## src/rtl/uart_rx_fifo_if.sv

```systemverilog
// uart_rx_fifo_if: valid/ready stream carrying received words
interface uart_rx_fifo_if #(
  parameter int DATA_BITS = 8
) ();
  logic [DATA_BITS-1:0] data;
  logic                 valid;
  logic                 ready;
  modport master (output data, valid, input ready);
  modport slave (input data, valid, output ready);
endinterface

```

## src/rtl/uart_rx_fifo.sv

```systemverilog
// uart_rx_fifo: oversampling UART receiver with sticky error flags, rts and show-ahead FIFO
module uart_rx_fifo #(
  parameter int DATA_BITS  = 8,
  parameter int OVERSAMPLE = 16,
  parameter int PARITY     = 0,
  parameter int STOP_BITS  = 1,
  parameter int FIFO_DEPTH = 8,
  parameter int RTS_MARGIN = 2
) (
  input  logic                        baud_clk,
  input  logic                        rst_n,
  input  logic                        rx,
  uart_rx_fifo_if.master              m,
  output logic                        rts,
  output logic                        rx_busy,
  output logic [$clog2(FIFO_DEPTH):0] fifo_count,
  output logic                        frame_err,
  output logic                        parity_err,
  output logic                        overrun_err,
  input  logic                        err_clr
);
  localparam int OW = $clog2(OVERSAMPLE);
  localparam int AW = $clog2(FIFO_DEPTH);
  localparam int CW = AW + 1;
  typedef enum logic [2:0] {IDLE, START, DATA, PAR, STOP} state_t;
  state_t               state_q, state_d;
  logic [1:0]           sync_q, sync_d;
  logic [OW-1:0]        os_cnt_q, os_cnt_d;
  logic [3:0]           bit_cnt_q, bit_cnt_d;
  logic [DATA_BITS-1:0] sh_q, sh_d;
  logic                 perr_q, perr_d, ferr_q, ferr_d;
  logic [DATA_BITS-1:0] mem_q [FIFO_DEPTH];
  logic [DATA_BITS-1:0] mem_d [FIFO_DEPTH];
  logic [AW-1:0]        wptr_q, wptr_d, rptr_q, rptr_d;
  logic [CW-1:0]        cnt_q, cnt_d;
  logic                 rts_q, rts_d, fe_q, fe_d, pe_q, pe_d, oe_q, oe_d;
  logic                 rxs, mid, tick, last, done, bad_stop, push, pop, full, accept;
  assign rxs  = sync_q[1];
  assign mid  = os_cnt_q == OW'(OVERSAMPLE / 2 - 1);
  assign tick = os_cnt_q == OW'(OVERSAMPLE - 1);
  assign last = bit_cnt_q == 4'(state_q == DATA ? DATA_BITS - 1 : STOP_BITS - 1);
  always_ff @(posedge baud_clk)
    if (!rst_n) state_q <= IDLE;
    else state_q <= state_d;
  always_comb begin
    state_d = state_q;
    case (state_q)
      IDLE:    if (!rxs) state_d = START;
      START:   if (mid) state_d = rxs ? IDLE : DATA;
      DATA:    if (tick && last) state_d = PARITY != 0 ? PAR : STOP;
      PAR:     if (tick) state_d = STOP;
      STOP:    if (tick && last) state_d = IDLE;
      default: state_d = IDLE;
    endcase
  end
  always_comb begin
    rx_busy = state_q != IDLE;
  end
  // the last stop sample decides the frame outcome together with the accumulated stop errors
  assign done     = state_q == STOP && tick && last;
  assign bad_stop = ferr_q | ~rxs;
  assign push     = done & ~perr_q & ~bad_stop;
  assign pop      = m.valid & m.ready;
  assign full     = cnt_q == CW'(FIFO_DEPTH);
  assign accept   = push & (~full | pop);
  always_comb begin
    sync_d    = {sync_q[0], rx};
    os_cnt_d  = (state_q == IDLE || (state_q == START && mid) || tick) ? '0 : os_cnt_q + 1'b1;
    bit_cnt_d = state_q != state_d ? '0 : tick ? bit_cnt_q + 1'b1 : bit_cnt_q;
    sh_d      = (state_q == DATA && tick) ? {rxs, sh_q[DATA_BITS-1:1]} : sh_q;
    perr_d    = state_q == START ? 1'b0 : (state_q == PAR && tick) ? ((^sh_q ^ rxs) != (PARITY == 2)) : perr_q;
    ferr_d    = state_q == START ? 1'b0 : (state_q == STOP && tick && !rxs) ? 1'b1 : ferr_q;
    mem_d     = mem_q;
    if (accept) mem_d[wptr_q] = sh_q;
    wptr_d    = accept ? wptr_q + 1'b1 : wptr_q;
    rptr_d    = pop ? rptr_q + 1'b1 : rptr_q;
    cnt_d     = cnt_q + CW'(accept) - CW'(pop);
    rts_d     = FIFO_DEPTH - int'(cnt_d) > RTS_MARGIN;
    fe_d      = (done & bad_stop) | (fe_q & ~err_clr);
    pe_d      = (done & perr_q) | (pe_q & ~err_clr);
    oe_d      = (push & ~accept) | (oe_q & ~err_clr);
  end
  always_ff @(posedge baud_clk)
    if (!rst_n) begin
      sync_q    <= 2'b11;
      os_cnt_q  <= '0;
      bit_cnt_q <= '0;
      sh_q      <= '0;
      perr_q    <= 1'b0;
      ferr_q    <= 1'b0;
      mem_q     <= '{default: '0};
      wptr_q    <= '0;
      rptr_q    <= '0;
      cnt_q     <= '0;
      rts_q     <= 1'b1;
      fe_q      <= 1'b0;
      pe_q      <= 1'b0;
      oe_q      <= 1'b0;
    end else begin
      sync_q    <= sync_d;
      os_cnt_q  <= os_cnt_d;
      bit_cnt_q <= bit_cnt_d;
      sh_q      <= sh_d;
      perr_q    <= perr_d;
      ferr_q    <= ferr_d;
      mem_q     <= mem_d;
      wptr_q    <= wptr_d;
      rptr_q    <= rptr_d;
      cnt_q     <= cnt_d;
      rts_q     <= rts_d;
      fe_q      <= fe_d;
      pe_q      <= pe_d;
      oe_q      <= oe_d;
    end
  assign m.data      = mem_q[rptr_q];
  assign m.valid     = cnt_q != '0;
  assign fifo_count  = cnt_q;
  assign rts         = rts_q;
  assign frame_err   = fe_q;
  assign parity_err  = pe_q;
  assign overrun_err = oe_q;
endmodule
```

## src/flat_wrapper.sv

```systemverilog
// flat-port wrapper written by rule: the top's interface ports become plain ports
module uart_rx_fifo_flat 
#(
  parameter int DATA_BITS  = 8,
  parameter int OVERSAMPLE = 16,
  parameter int PARITY     = 0,
  parameter int STOP_BITS  = 1,
  parameter int FIFO_DEPTH = 8,
  parameter int RTS_MARGIN = 2
)
  (baud_clk, rst_n, rx, rts, rx_busy, fifo_count, frame_err, parity_err, overrun_err, err_clr, m_data, m_valid, m_ready);
  uart_rx_fifo_if #(.DATA_BITS(DATA_BITS)) m_i ();
  input  logic baud_clk;
  input  logic rst_n;
  input  logic rx;
  output logic rts;
  output logic rx_busy;
  output logic [$clog2(FIFO_DEPTH):0] fifo_count;
  output logic frame_err;
  output logic parity_err;
  output logic overrun_err;
  input  logic err_clr;
  output wire logic [$bits(m_i.data)-1:0] m_data;
  output wire logic [$bits(m_i.valid)-1:0] m_valid;
  input wire logic [$bits(m_i.ready)-1:0] m_ready;
  assign m_data = m_i.data;
  assign m_valid = m_i.valid;
  assign m_i.ready = m_ready;
  uart_rx_fifo #(.DATA_BITS(DATA_BITS), .OVERSAMPLE(OVERSAMPLE), .PARITY(PARITY), .STOP_BITS(STOP_BITS), .FIFO_DEPTH(FIFO_DEPTH), .RTS_MARGIN(RTS_MARGIN)) u_core (.baud_clk(baud_clk), .rst_n(rst_n), .rx(rx), .m(m_i), .rts(rts), .rx_busy(rx_busy), .fifo_count(fifo_count), .frame_err(frame_err), .parity_err(parity_err), .overrun_err(overrun_err), .err_clr(err_clr));
endmodule
```

## config.mk

```make
export PLATFORM = ihp-sg13g2
export DESIGN_NAME = uart_rx_fifo_flat
export DESIGN_NICKNAME = d
export VERILOG_FILES = /design/src/rtl/uart_rx_fifo_if.sv /design/src/rtl/uart_rx_fifo.sv /design/src/flat_wrapper.sv
export SDC_FILE = /design/constraint.sdc
export NUM_CORES = 1
export LEC_CHECK = 0
export BUFFER_PORTS_ARGS = -buffer_cell sg13g2_buf_2
export CORE_MARGIN = 20
export CORE_UTILIZATION = 65
export DETAILED_ROUTE_END_ITERATION = 7
export GPL_TIMING_DRIVEN = 1
export PLACE_DENSITY = 0.9
export RECOVER_POWER = 50
export SLEW_MARGIN = 30
export SYNTH_ARGS = -nofsm -noshare
export SYNTH_HDL_FRONTEND = slang
export SYNTH_SLANG_ARGS = --single-unit
```

## constraint.sdc

```tcl
create_clock -name baud_clk -period 3.86 [get_ports baud_clk]
set_input_delay 0.386 -clock baud_clk [delete_from_list [all_inputs] [get_ports baud_clk]]
set_output_delay 0.386 -clock baud_clk [all_outputs]
set_load 0.02 [all_outputs]
```

==> impl_metrics.json, run 1 <==
{
  "synth_area_sq_mm": 0.01026,
  "dp_hpwl_um": 12970,
  "start_kind": "flop",
  "crit_fanout": 8,
  "cts_sinks": 101,
  "cts_setup_buffers": 0,
  "max_stage_delay_ns": 0.41,
  "finalInstanceArea_sq_mm": 0.01112,
  "finalCriticalPeriod_ns": 2.384,
  "dieWidth_um": 165.6,
  "drv_slew": 0,
  "drt_wl_total_um": 16930,
  "slowest_stage": "nor3_1",
  "grt_pass1_wl_um": 27480,
  "overflow": 0,
  "syn_avg_cell_area_sq_um": 19.28,
  "violations": "fanout limit",
  "skew_ns": 0.005244,
  "die_area_sq_mm": 0.02743,
  "min_to": "u_core.sync_q[0]",
  "htreeDepth": 4,
  "status": "finished, violations left",
  "tns_ns": 0,
  "holdPathStages": 2,
  "crit_type": "reg -> reg",
  "wire_per_inst_um": 25.07,
  "antenna_found_initial": 0,
  "max-slew-margin-rel": 0.6819,
  "layout-drive-gt1-share": 0.1052,
  "synth.yosys.warnings": 1,
  "synthDominantCellAreaShare": 0.4823,
  "drv_fanout": 1,
  "cellPowerDensity_mw_per_mm2": 183.0,
  "grt_max_degree": 17,
  "dr.pass1.iters": 4,
  "taps": 0,
  "placed_cells": 647,
  "place_congestion": 0.4796,
  "yosys.area.top_type": "dfrbpq_1",
  "std_cell_rows": 32,
  "grt_pass1_vias": 4195,
  "root_buffer": "buf_4",
  "worstPathRequired_ns": 4.06,
  "ios": 23,
  "cts_buffer_depth": 2,
  "antenna_cells": 0,
  "cts_resized": 0,
  "max-cap-violations": 0,
  "clk_pin_slew_ns": 0.04,
  "worstPathCellList": "buf_1 -> or2_1 -> nor4_1 -> nand4_1 -> nor3_1 -> buf_1 -> buf_1 -> nand2_2 -> a21oi_1",
  "core_area_sq_mm": 0.01515,
  "vdd_drop_max_v": 0.005166,
  "final.setup.worst_slack_ns": 1.476,
  "r2r_start": "u_core.state_q[1]",
  "hold_viol_final": 0,
  "hold_path.class": "in -> reg",
  "grt_use_total": 0.08522,
  "r2r_cells": 9,
  "r2r_slack_ns": 1.48,
  "critPathMostFrequentCell": "buf_1",
  "end_kind": "flop",
  "yosysUniqueCellTypes": 39,
  "total_power_mw": 2.034,
  "viasPerCell": 6.197,
  "leakagePower_nw": 319.2,
  "path_delay_family": "simple AND/OR/NAND/NOR gates",
  "hold_buffers": 0,
  "arrival_ns": 2.59,
  "cts_inserted_buffers": 17,
  "netlist_top_cells_area": "dfrbpq_1, mux2_1, mux4_1",
  "yosysSeqAreaShare": 0.4823,
  "cts_tree": "done",
  "die_h_um": 165.6,
  "final_cell_count_no_fill": 675,
  "fin_nets": 671,
  "postSynthCellCount": 532,
  "ant_nets": 0,
  "initial_core_util": 0.6770,
  "clk_latency_ns": 0.34,
  "synth_seq_cells": 101,
  "period_share": 0.6176,
  "dpl_cell_area_sq_mm": 0.01073,
  "cp_num_buf_inv": 3,
  "place_ws_ns": 1.834,
  "dr_total_vias": 4183,
  "tightest_slew_ns": 0.7975,
  "fmax_ghz": 0.4194,
  "setup_viol": 0,
  "worstHoldStart": "rx",
  "areaGrowthSynthToFinish_pct": 8.348,
  "cp.depth": 9,
  "r2r_end": "u_core.mem_q[37]",
  "drc": 0,
  "synth_flop_cell": "dfrbpq_1",
  "port_buffers": 22,
  "grt_setup_unrepaired": "false",
  "initialDrtViolationCount": 293
}
registers in the layout (all words and copies together), names as in the netlist:
name / flops
u_core.mem_q: 64
u_core.sh_q: 8
u_core.bit_cnt_q: 4
u_core.fifo_count: 4
u_core.os_cnt_q: 4
u_core.rptr_q: 3
u_core.state_q: 3
u_core.wptr_q: 3
u_core.sync_q: 2
u_core.ferr_q: 1
u_core.frame_err: 1
u_core.overrun_err: 1
u_core.parity_err: 1
u_core.perr_q: 1
u_core.rts: 1
logic make-up after synthesis:
| family | count (synthesis) | share of synthesized area |
|---|---|---|
| xor gates and xnor gates | 19 | 0.02688 |
| AOI/OAI and AO/OA | 76 | 0.07993 |
| other | 1 | 0.0007075 |
| muxes | 56 | 0.1302 |
| DFF | 101 | 0.4823 |
| buffers and inverters | 62 | 0.08118 |
| and+or+nand+nor | 217 | 0.1988 |
metal layers:
metal / share of wire / GRT usage / routed length, um / vias to the layer above
Metal4: 0.051 / 0.005215 / 856 / 4
Metal5: 0.0019 / 0 / 33 / -
Metal2: 0.55 / 0.2337 / 9350 / 1927
Metal3: 0.39 / 0.1170 / 6685 / 163
Metal1: - / - / - / 2089
worst max-delay path by stage:
stage / from / endpoint / slack (ns)
6_report: u_core.state_q[1] / u_core.mem_q[37] / 1.48
5_1_grt: u_core.state_q[1] / u_core.mem_q[37] / 1.22
4_1_cts: u_core.rptr_q[0] / m_data[4] / 1.51
3_5_place_dp: u_core.state_q[1] / u_core.mem_q[37] / 1.83
3_3_place_gp: u_core.state_q[1] / u_core.mem_q[38] / 1.93
2_1_floorplan: u_core.rptr_q[0] / m_data[0] / 2.30
metrics by stage:
step / utilization / hold slack, ns
6_report: 0.7335 / 0.2091
5_1_grt: 0.7335 / 0.1830
3_5_place_dp: 0.7081 / 0.2621
3_3_place_gp: 0.7081 / 0.2580
4_1_cts: 0.7379 / 0.1920
2_1_floorplan: - / 0.2526
power breakdown:
part / switching, mW / total, mW / internal (mW)
registers: 0.00128 / 1.41 / 1.41
logic: 0.0314 / 0.0394 / 0.00803
clock network: 0.260 / 0.581 / 0.321
cell usage in the layout (no fill, tap or decap):
cell      Yosys  routed
a21o_1        5       5
a21oi_1      23      25
a21oi_2      16      14
a221oi_1      3       3
a22oi_1       5       5
and2_1       36      36
and3_1        4       4
and4_1        2       2
buf_1        22      54
buf_2         5      12
buf_4         6       1
buf_8        14      16
dfrbpq_1    101     101
inv_1        11      22
mux2_1       40      40
mux4_1       16      16
nand2_1      29      29
nand2_2      25      25
nand2b_1     27      28
nand2b_2      2       1
nand3_1      24      24
nand3b_1      2       2
nand4_1       7       7
nor2_1       31      32
nor2b_1       4       4
nor3_1        6       7
nor3_2        2       1
nor4_1        1       3
nor4_2        3       1
o21ai_1      24      24
or2_1         6       6
or3_1         3       3
or4_1         2       2
tiehi         1     101
xnor2_1      11      11
xor2_1        8       8
area by class of cell:
class | instances | area (sq um)
clock buffer | 17 | 391.9
clock inverter | 11 | 59.88
fill | 614 | 4039
inverter | 11 | 59.88
multi-input combinational | 368 | 4422
sequential | 101 | 4948
tie | 101 | 733.0
timing repair buffer | 66 | 500.8
synth_stat cells (14+ instances only):
cell type    n
and2_1      36
a21oi_1     23
mux4_1      16
nand2b_1    27
o21ai_1     24
dfrbpq_1   101
nor2_1      31
buf_8       14
mux2_1      40
nand2_1     29
nand3_1     24
a21oi_2     16
buf_1       22
nand2_2     25
Power figures use the tool's default switching activity.
==> inputs of run 2 (changes only) <==
Settings changed: ABC_AREA set to 1, CORE_UTILIZATION 65 to 55, PLACE_DENSITY 0.9 to 0.82.
Clock period 3.86 ns to 2.17 ns, I/O delays scaled along.
==> impl_metrics.json, run 2 <==
{
  "synth_area_sq_mm": 0.009150,
  "max-slew-margin-rel": 0.8599,
  "dpl_cell_area_sq_mm": 0.01011,
  "synth_seq_cells": 101,
  "overflow": 0,
  "grt_util_metal4": 0.001767,
  "synth_flop_cell": "dfrbpq_1",
  "core_area_sq_mm": 0.01605,
  "areaGrowthSynthToFinish_pct": 14.97,
  "taps": 0,
  "tightest_slew_ns": 0.3512,
  "crit_fanout": 8,
  "cts_buffer_depth": 2,
  "multi_input_area_sq_mm": 0.003291,
  "cp_num_buf_inv": 3,
  "slowest_stage": "nand2_1",
  "leakagePower_nw": 391.4,
  "yosysUniqueCellTypes": 30,
  "start_kind": "flop",
  "syn_avg_cell_area_sq_um": 15.53,
  "skew_ns": 0.004471,
  "ios": 23,
  "cts_resized": 0,
  "metal3_usage": 0.1180,
  "grt_pass1_vias": 4240,
  "die_h_um": 169.0,
  "register_area_sq_mm": 0.004948,
  "grt_max_degree": 17,
  "synthDominantCellAreaShare": 0.5408,
  "finalInstanceArea_sq_mm": 0.01052,
  "max_stage_delay_ns": 0.27,
  "tns_ns": 0,
  "worstPathRequired_ns": 2.39,
  "metal2_usage": 0.2035,
  "postSynthCellCount": 589,
  "largest_reg_flops": 64,
  "end_kind": "flop",
  "cts_tree": "done",
  "die_area_sq_mm": 0.02855,
  "antenna_cells": 0,
  "hold_viol_final": 0,
  "period_share": 0.8578,
  "busiest_layer": "Metal2",
  "htreeDepth": 4,
  "netlist_top_cells_area": "dfrbpq_1, a21oi_1, o21ai_1",
  "drv_fanout": 1,
  "reg_top3": "u_core.mem_q: 64 flops, u_core.sh_q: 8 flops",
  "std_cell_rows": 33,
  "viasPerCell": 5.756,
  "fmax_ghz": 0.5372,
  "fillCellCount": 809,
  "cts_setup_buffers": 0,
  "crit_type": "reg -> reg",
  "drv_slew": 0,
  "path_delay_family": "simple AND/OR/NAND/NOR gates",
  "fin_nets": 749,
  "violations": "fanout limit",
  "synth.yosys.warnings": 1,
  "drc": 0,
  "mostFrequentLayoutCells": "inv_1, a21oi_1, dfrbpq_1, tiehi, o21ai_1",
  "dp_hpwl_um": 12490,
  "status": "finished, violations left",
  "antenna_found_initial": 0,
  "synth_commonest_cells": "a21oi_1, dfrbpq_1, o21ai_1",
  "final_common_cell": "inv_1",
  "initialDrtViolationCount": 215,
  "cts_inserted_buffers": 17,
  "clk_latency_ns": 0.34,
  "hold_buffers": 0,
  "wire_per_inst_um": 21.30,
  "root_buffer": "buf_4",
  "setup_viol": 0,
  "vdd_drop_max_v": 0.005034,
  "grt_setup_unrepaired": "false",
  "dr.pass1.iters": 4,
  "yosys.area.top_type": "dfrbpq_1",
  "dieWidth_um": 169.0,
  "grt_pass1_wl_um": 25950,
  "port_buffers": 22,
  "yosysSeqAreaShare": 0.5408,
  "place_congestion": 0.4911,
  "initial_core_util": 0.5702,
  "ant_nets": 0,
  "top_register": "u_core.mem_q",
  "timing.hold.ws_ns": 0.05035,
  "finalCriticalPeriod_ns": 1.861,
  "worstPathCellList": "inv_1 -> nor3_1 -> nand3_1 -> nor3_2 -> inv_4 -> nor2_2 -> nand2_1 -> buf_1 -> o21ai_1 -> a21oi_1",
  "layout-drive-gt1-share": 0.05710,
  "hold_path.class": "in -> reg",
  "max-cap-violations": 0,
  "cts_sinks": 101,
  "total_power_mw": 4.104,
  "arrival_ns": 2.08,
  "clk_pin_slew_ns": 0.04,
  "cellPowerDensity_mw_per_mm2": 390.1,
  "grt_use_total": 0.07816,
  "dr_total_vias": 4334,
  "drt_wl_total_um": 16040
}
run 2: cell types whose count changed after synthesis, moves of 16 or more:
| cell | previous run | this run |
|---|---|---|
| inv_1 | 11 | 94 |
| a21oi_1 | 23 | 101 |
| o21ai_1 | 24 | 97 |
| mux2_1 | 40 | 0 |
| and2_1 | 36 | 2 |
| nand2b_1 | 27 | 5 |
| mux4_1 | 16 | 0 |
| nand2_2 | 25 | 9 |
run 2: path summary, 6_finish.rpt:
kind | end | slack [ns] | depth (start not counted) | start
worst max-delay path | u_core.mem_q[49] | 0.31 | 10 | u_core.state_q[2]
worst min register to register | u_core.sync_q[1] | 0.27 | 1 | u_core.sync_q[0]
worst min-delay path | u_core.sync_q[0] | 0.05 | 2 | rx
worst max register to register | u_core.mem_q[49] | 0.31 | 10 | u_core.state_q[2]
run 2: layout make-up:
| cell class | count | area share |
|---|---|---|
| inverter | 97 | 0.05174 |
| timing repair buffer | 73 | 0.05243 |
| clock inverter | 11 | 0.005692 |
| sequential | 101 | 0.4703 |
| multi-input combinational | 353 | 0.3129 |
| clock buffer | 17 | 0.03725 |
| tie | 101 | 0.06968 |
run 2: logic make-up after synthesis:
kind of cell    after synthesis  synth area share
compound gates              221            0.2292
simple gates                119            0.1122
xor+xnor                     13           0.02062
other cells                   1         0.0007932
flops                       101            0.5408
buf+inv                     134           0.09637
run 2: per-layer routing:
| metal | routed length [um] | part of all wire | vias up |
|---|---|---|---|
| Metal1 | - | - | 2267 |
| Metal2 | 8178 | 0.51 | 1908 |
| Metal3 | 6901 | 0.43 | 157 |
| Metal4 | 933 | 0.058 | 2 |
| Metal5 | 23 | 0.0014 | - |
run 2: where the power goes:
group | switching [mW] | internal (mW)
clock | 0.456 | 0.572
sequential | 0.0388 | 2.58
combinational | 0.309 | 0.149
total | 0.804 | 3.30
run 2: stage by stage:
stage               cells  setup WS, ns    util
floorplan             689        0.6851       -
global placement      725        0.4417  0.6300
detailed placement    725        0.3460  0.6300
CTS                   753        0.3231  0.6582
global route          753        0.1161  0.6556
finish                753        0.3087  0.6556
run 2: worst register-to-register path: stages (launching register included):
cell and delay [ns]:
dfrbpq_1 0.25, inv_1 0.07, nor3_1 0.19, nand3_1 0.18, nor3_2 0.21, inv_4 0.06
nor2_2 0.15, nand2_1 0.27, buf_1 0.19, o21ai_1 0.12, a21oi_1 0.05
==> inputs of run 3 (changes only) <==
Settings changed: ABC_AREA 1 to 0.
==> impl_metrics.json, run 3 (synthesis results as in run 1) <==
{
  "clk_pin_slew_ns": 0.04,
  "place_congestion": 0.4582,
  "worstPathRequired_ns": 2.38,
  "dr.pass1.iters": 4,
  "cts_inserted_buffers": 17,
  "fin_nets": 675,
  "cts_buffer_depth": 2,
  "r2r_start": "u_core.os_cnt_q[0]",
  "layout-drive-gt1-share": 0.1090,
  "core_area_sq_mm": 0.01804,
  "dp_hpwl_um": 12370,
  "antenna_cells": 0,
  "min_to": "u_core.mem_q[6]",
  "r2r_slack_ns": 0.33,
  "overflow": 0,
  "worstHoldStart": "rst_n",
  "grt_pass1_wl_um": 26010,
  "htreeDepth": 4,
  "leakagePower_nw": 481.3,
  "areaGrowthSynthToFinish_pct": 8.967,
  "root_buffer": "buf_4",
  "tns_ns": 0,
  "arrival_ns": 2.05,
  "drt_wl_total_um": 16000,
  "viasPerCell": 5.844,
  "period_share": 0.8472,
  "dr_total_vias": 3968,
  "wire_per_inst_um": 23.56,
  "tightest_slew_ns": 0.5237,
  "crit_fanout": 7,
  "drv_slew": 0,
  "die_area_sq_mm": 0.03118,
  "clk_latency_ns": 0.34,
  "drc": 0,
  "initialDrtViolationCount": 205,
  "grt_use_total": 0.07261,
  "status": "finished, violations left",
  "cts_sinks": 101,
  "top_register": "u_core.mem_q",
  "die_h_um": 176.6,
  "cts_resized": 0,
  "taps": 0,
  "cts_setup_buffers": 0,
  "start_kind": "flop",
  "final_cell_count_no_fill": 679,
  "post-route-util": 0.6198,
  "r2r_end": "u_core.mem_q[36]",
  "mostFrequentLayoutCells": "dfrbpq_1, tiehi, buf_1",
  "setup_viol": 0,
  "initial_core_util": 0.5688,
  "hold_path.class": "in -> reg",
  "vdd_drop_max_v": 0.003544,
  "placed_cells": 650,
  "hold_viol_final": 0,
  "final.setup.worst_slack_ns": 0.3315,
  "skew_ns": 0.009920,
  "ant_nets": 0,
  "std_cell_rows": 35,
  "finalCriticalPeriod_ns": 1.838,
  "place_ws_ns": 0.3693,
  "fmax_ghz": 0.5439,
  "holdPathStages": 3,
  "violations": "fanout limit",
  "port_buffers": 22,
  "max-cap-violations": 0,
  "dieWidth_um": 176.6,
  "crit_type": "reg -> reg",
  "grt_max_degree": 17,
  "grt_pass1_vias": 4031,
  "cts_tree": "done",
  "largest_reg_flops": 64,
  "antenna_found_initial": 0,
  "max-slew-margin-rel": 0.7911,
  "r2r_cells": 7,
  "grt_setup_unrepaired": "false",
  "reg_top3": "u_core.mem_q: 64 flops, u_core.sh_q: 8 flops",
  "cellPowerDensity_mw_per_mm2": 323.6,
  "timing.hold.ws_ns": 0.1191,
  "end_kind": "flop",
  "hold_buffers": 0,
  "ios": 23,
  "drv_fanout": 1
}
## run 3: cell count changes in the layout (fill, tap and decap cells not counted), sizes merged, moves of 10 or more
cell / delta
a21oi: -64
and2: +34
inv: -86
mux2: +40
mux4: +16
nand2: +12
nand2b: +24
nand3: +13
nor3: -10
o21ai: -73
## run 3: worst max-delay path, stage by stage (launching register included)
cell and delay [ns]:
dfrbpq_1 0.22, nand3_1 0.21, nor4_2 0.27, nand4_1 0.33, nor3_2 0.25, buf_1 0.23, nand2b_1 0.13, a21oi_1 0.06
## run 3: metal layers
layer / up-vias / track usage / wire (um)
Metal1: 2094 / - / -
Metal2: 1778 / 0.2024 / 9250
Metal3: 96 / 0.1004 / 6238
Metal4: 0 / 0.0002932 / 507
Metal5: - / 0 / 0
## run 3: through the flow
step                power, mW  cell area (sq um)
CTS                     3.638              11210
global route            3.721              11180
finish                  3.617              11180
global placement        2.606              10750
floorplan               2.595              10980
detailed placement      2.608              10750
## run 3: worst max path at each step
stage                     slack [ns]          endpoint                from
final                           0.33  u_core.mem_q[36]  u_core.os_cnt_q[0]
after global routing            0.15  u_core.mem_q[36]  u_core.os_cnt_q[2]
after CTS                       0.36  u_core.mem_q[36]  u_core.os_cnt_q[0]
after detailed placement        0.37  u_core.mem_q[36]  u_core.os_cnt_q[0]
after global placement          0.47  u_core.mem_q[38]  u_core.os_cnt_q[0]
after floorplan                 0.73  u_core.mem_q[22]  u_core.os_cnt_q[3]
## run 3: layout make-up
class / count / area (sq um)
inverter: 11 / 59.88
sequential: 101 / 4948
fill: 913 / 6857
clock inverter: 11 / 59.88
timing repair buffer: 70 / 538.9
tie: 101 / 733.0
clock buffer: 17 / 391.9
multi-input combinational: 368 / 4447
## run 3: power breakdown
part | switching (mW) | total [mW] | internal, mW
Sequential | 0.00228 | 2.51 | 2.51
Clock | 0.461 | 1.03 | 0.572
Combinational | 0.0553 | 0.0704 | 0.0150
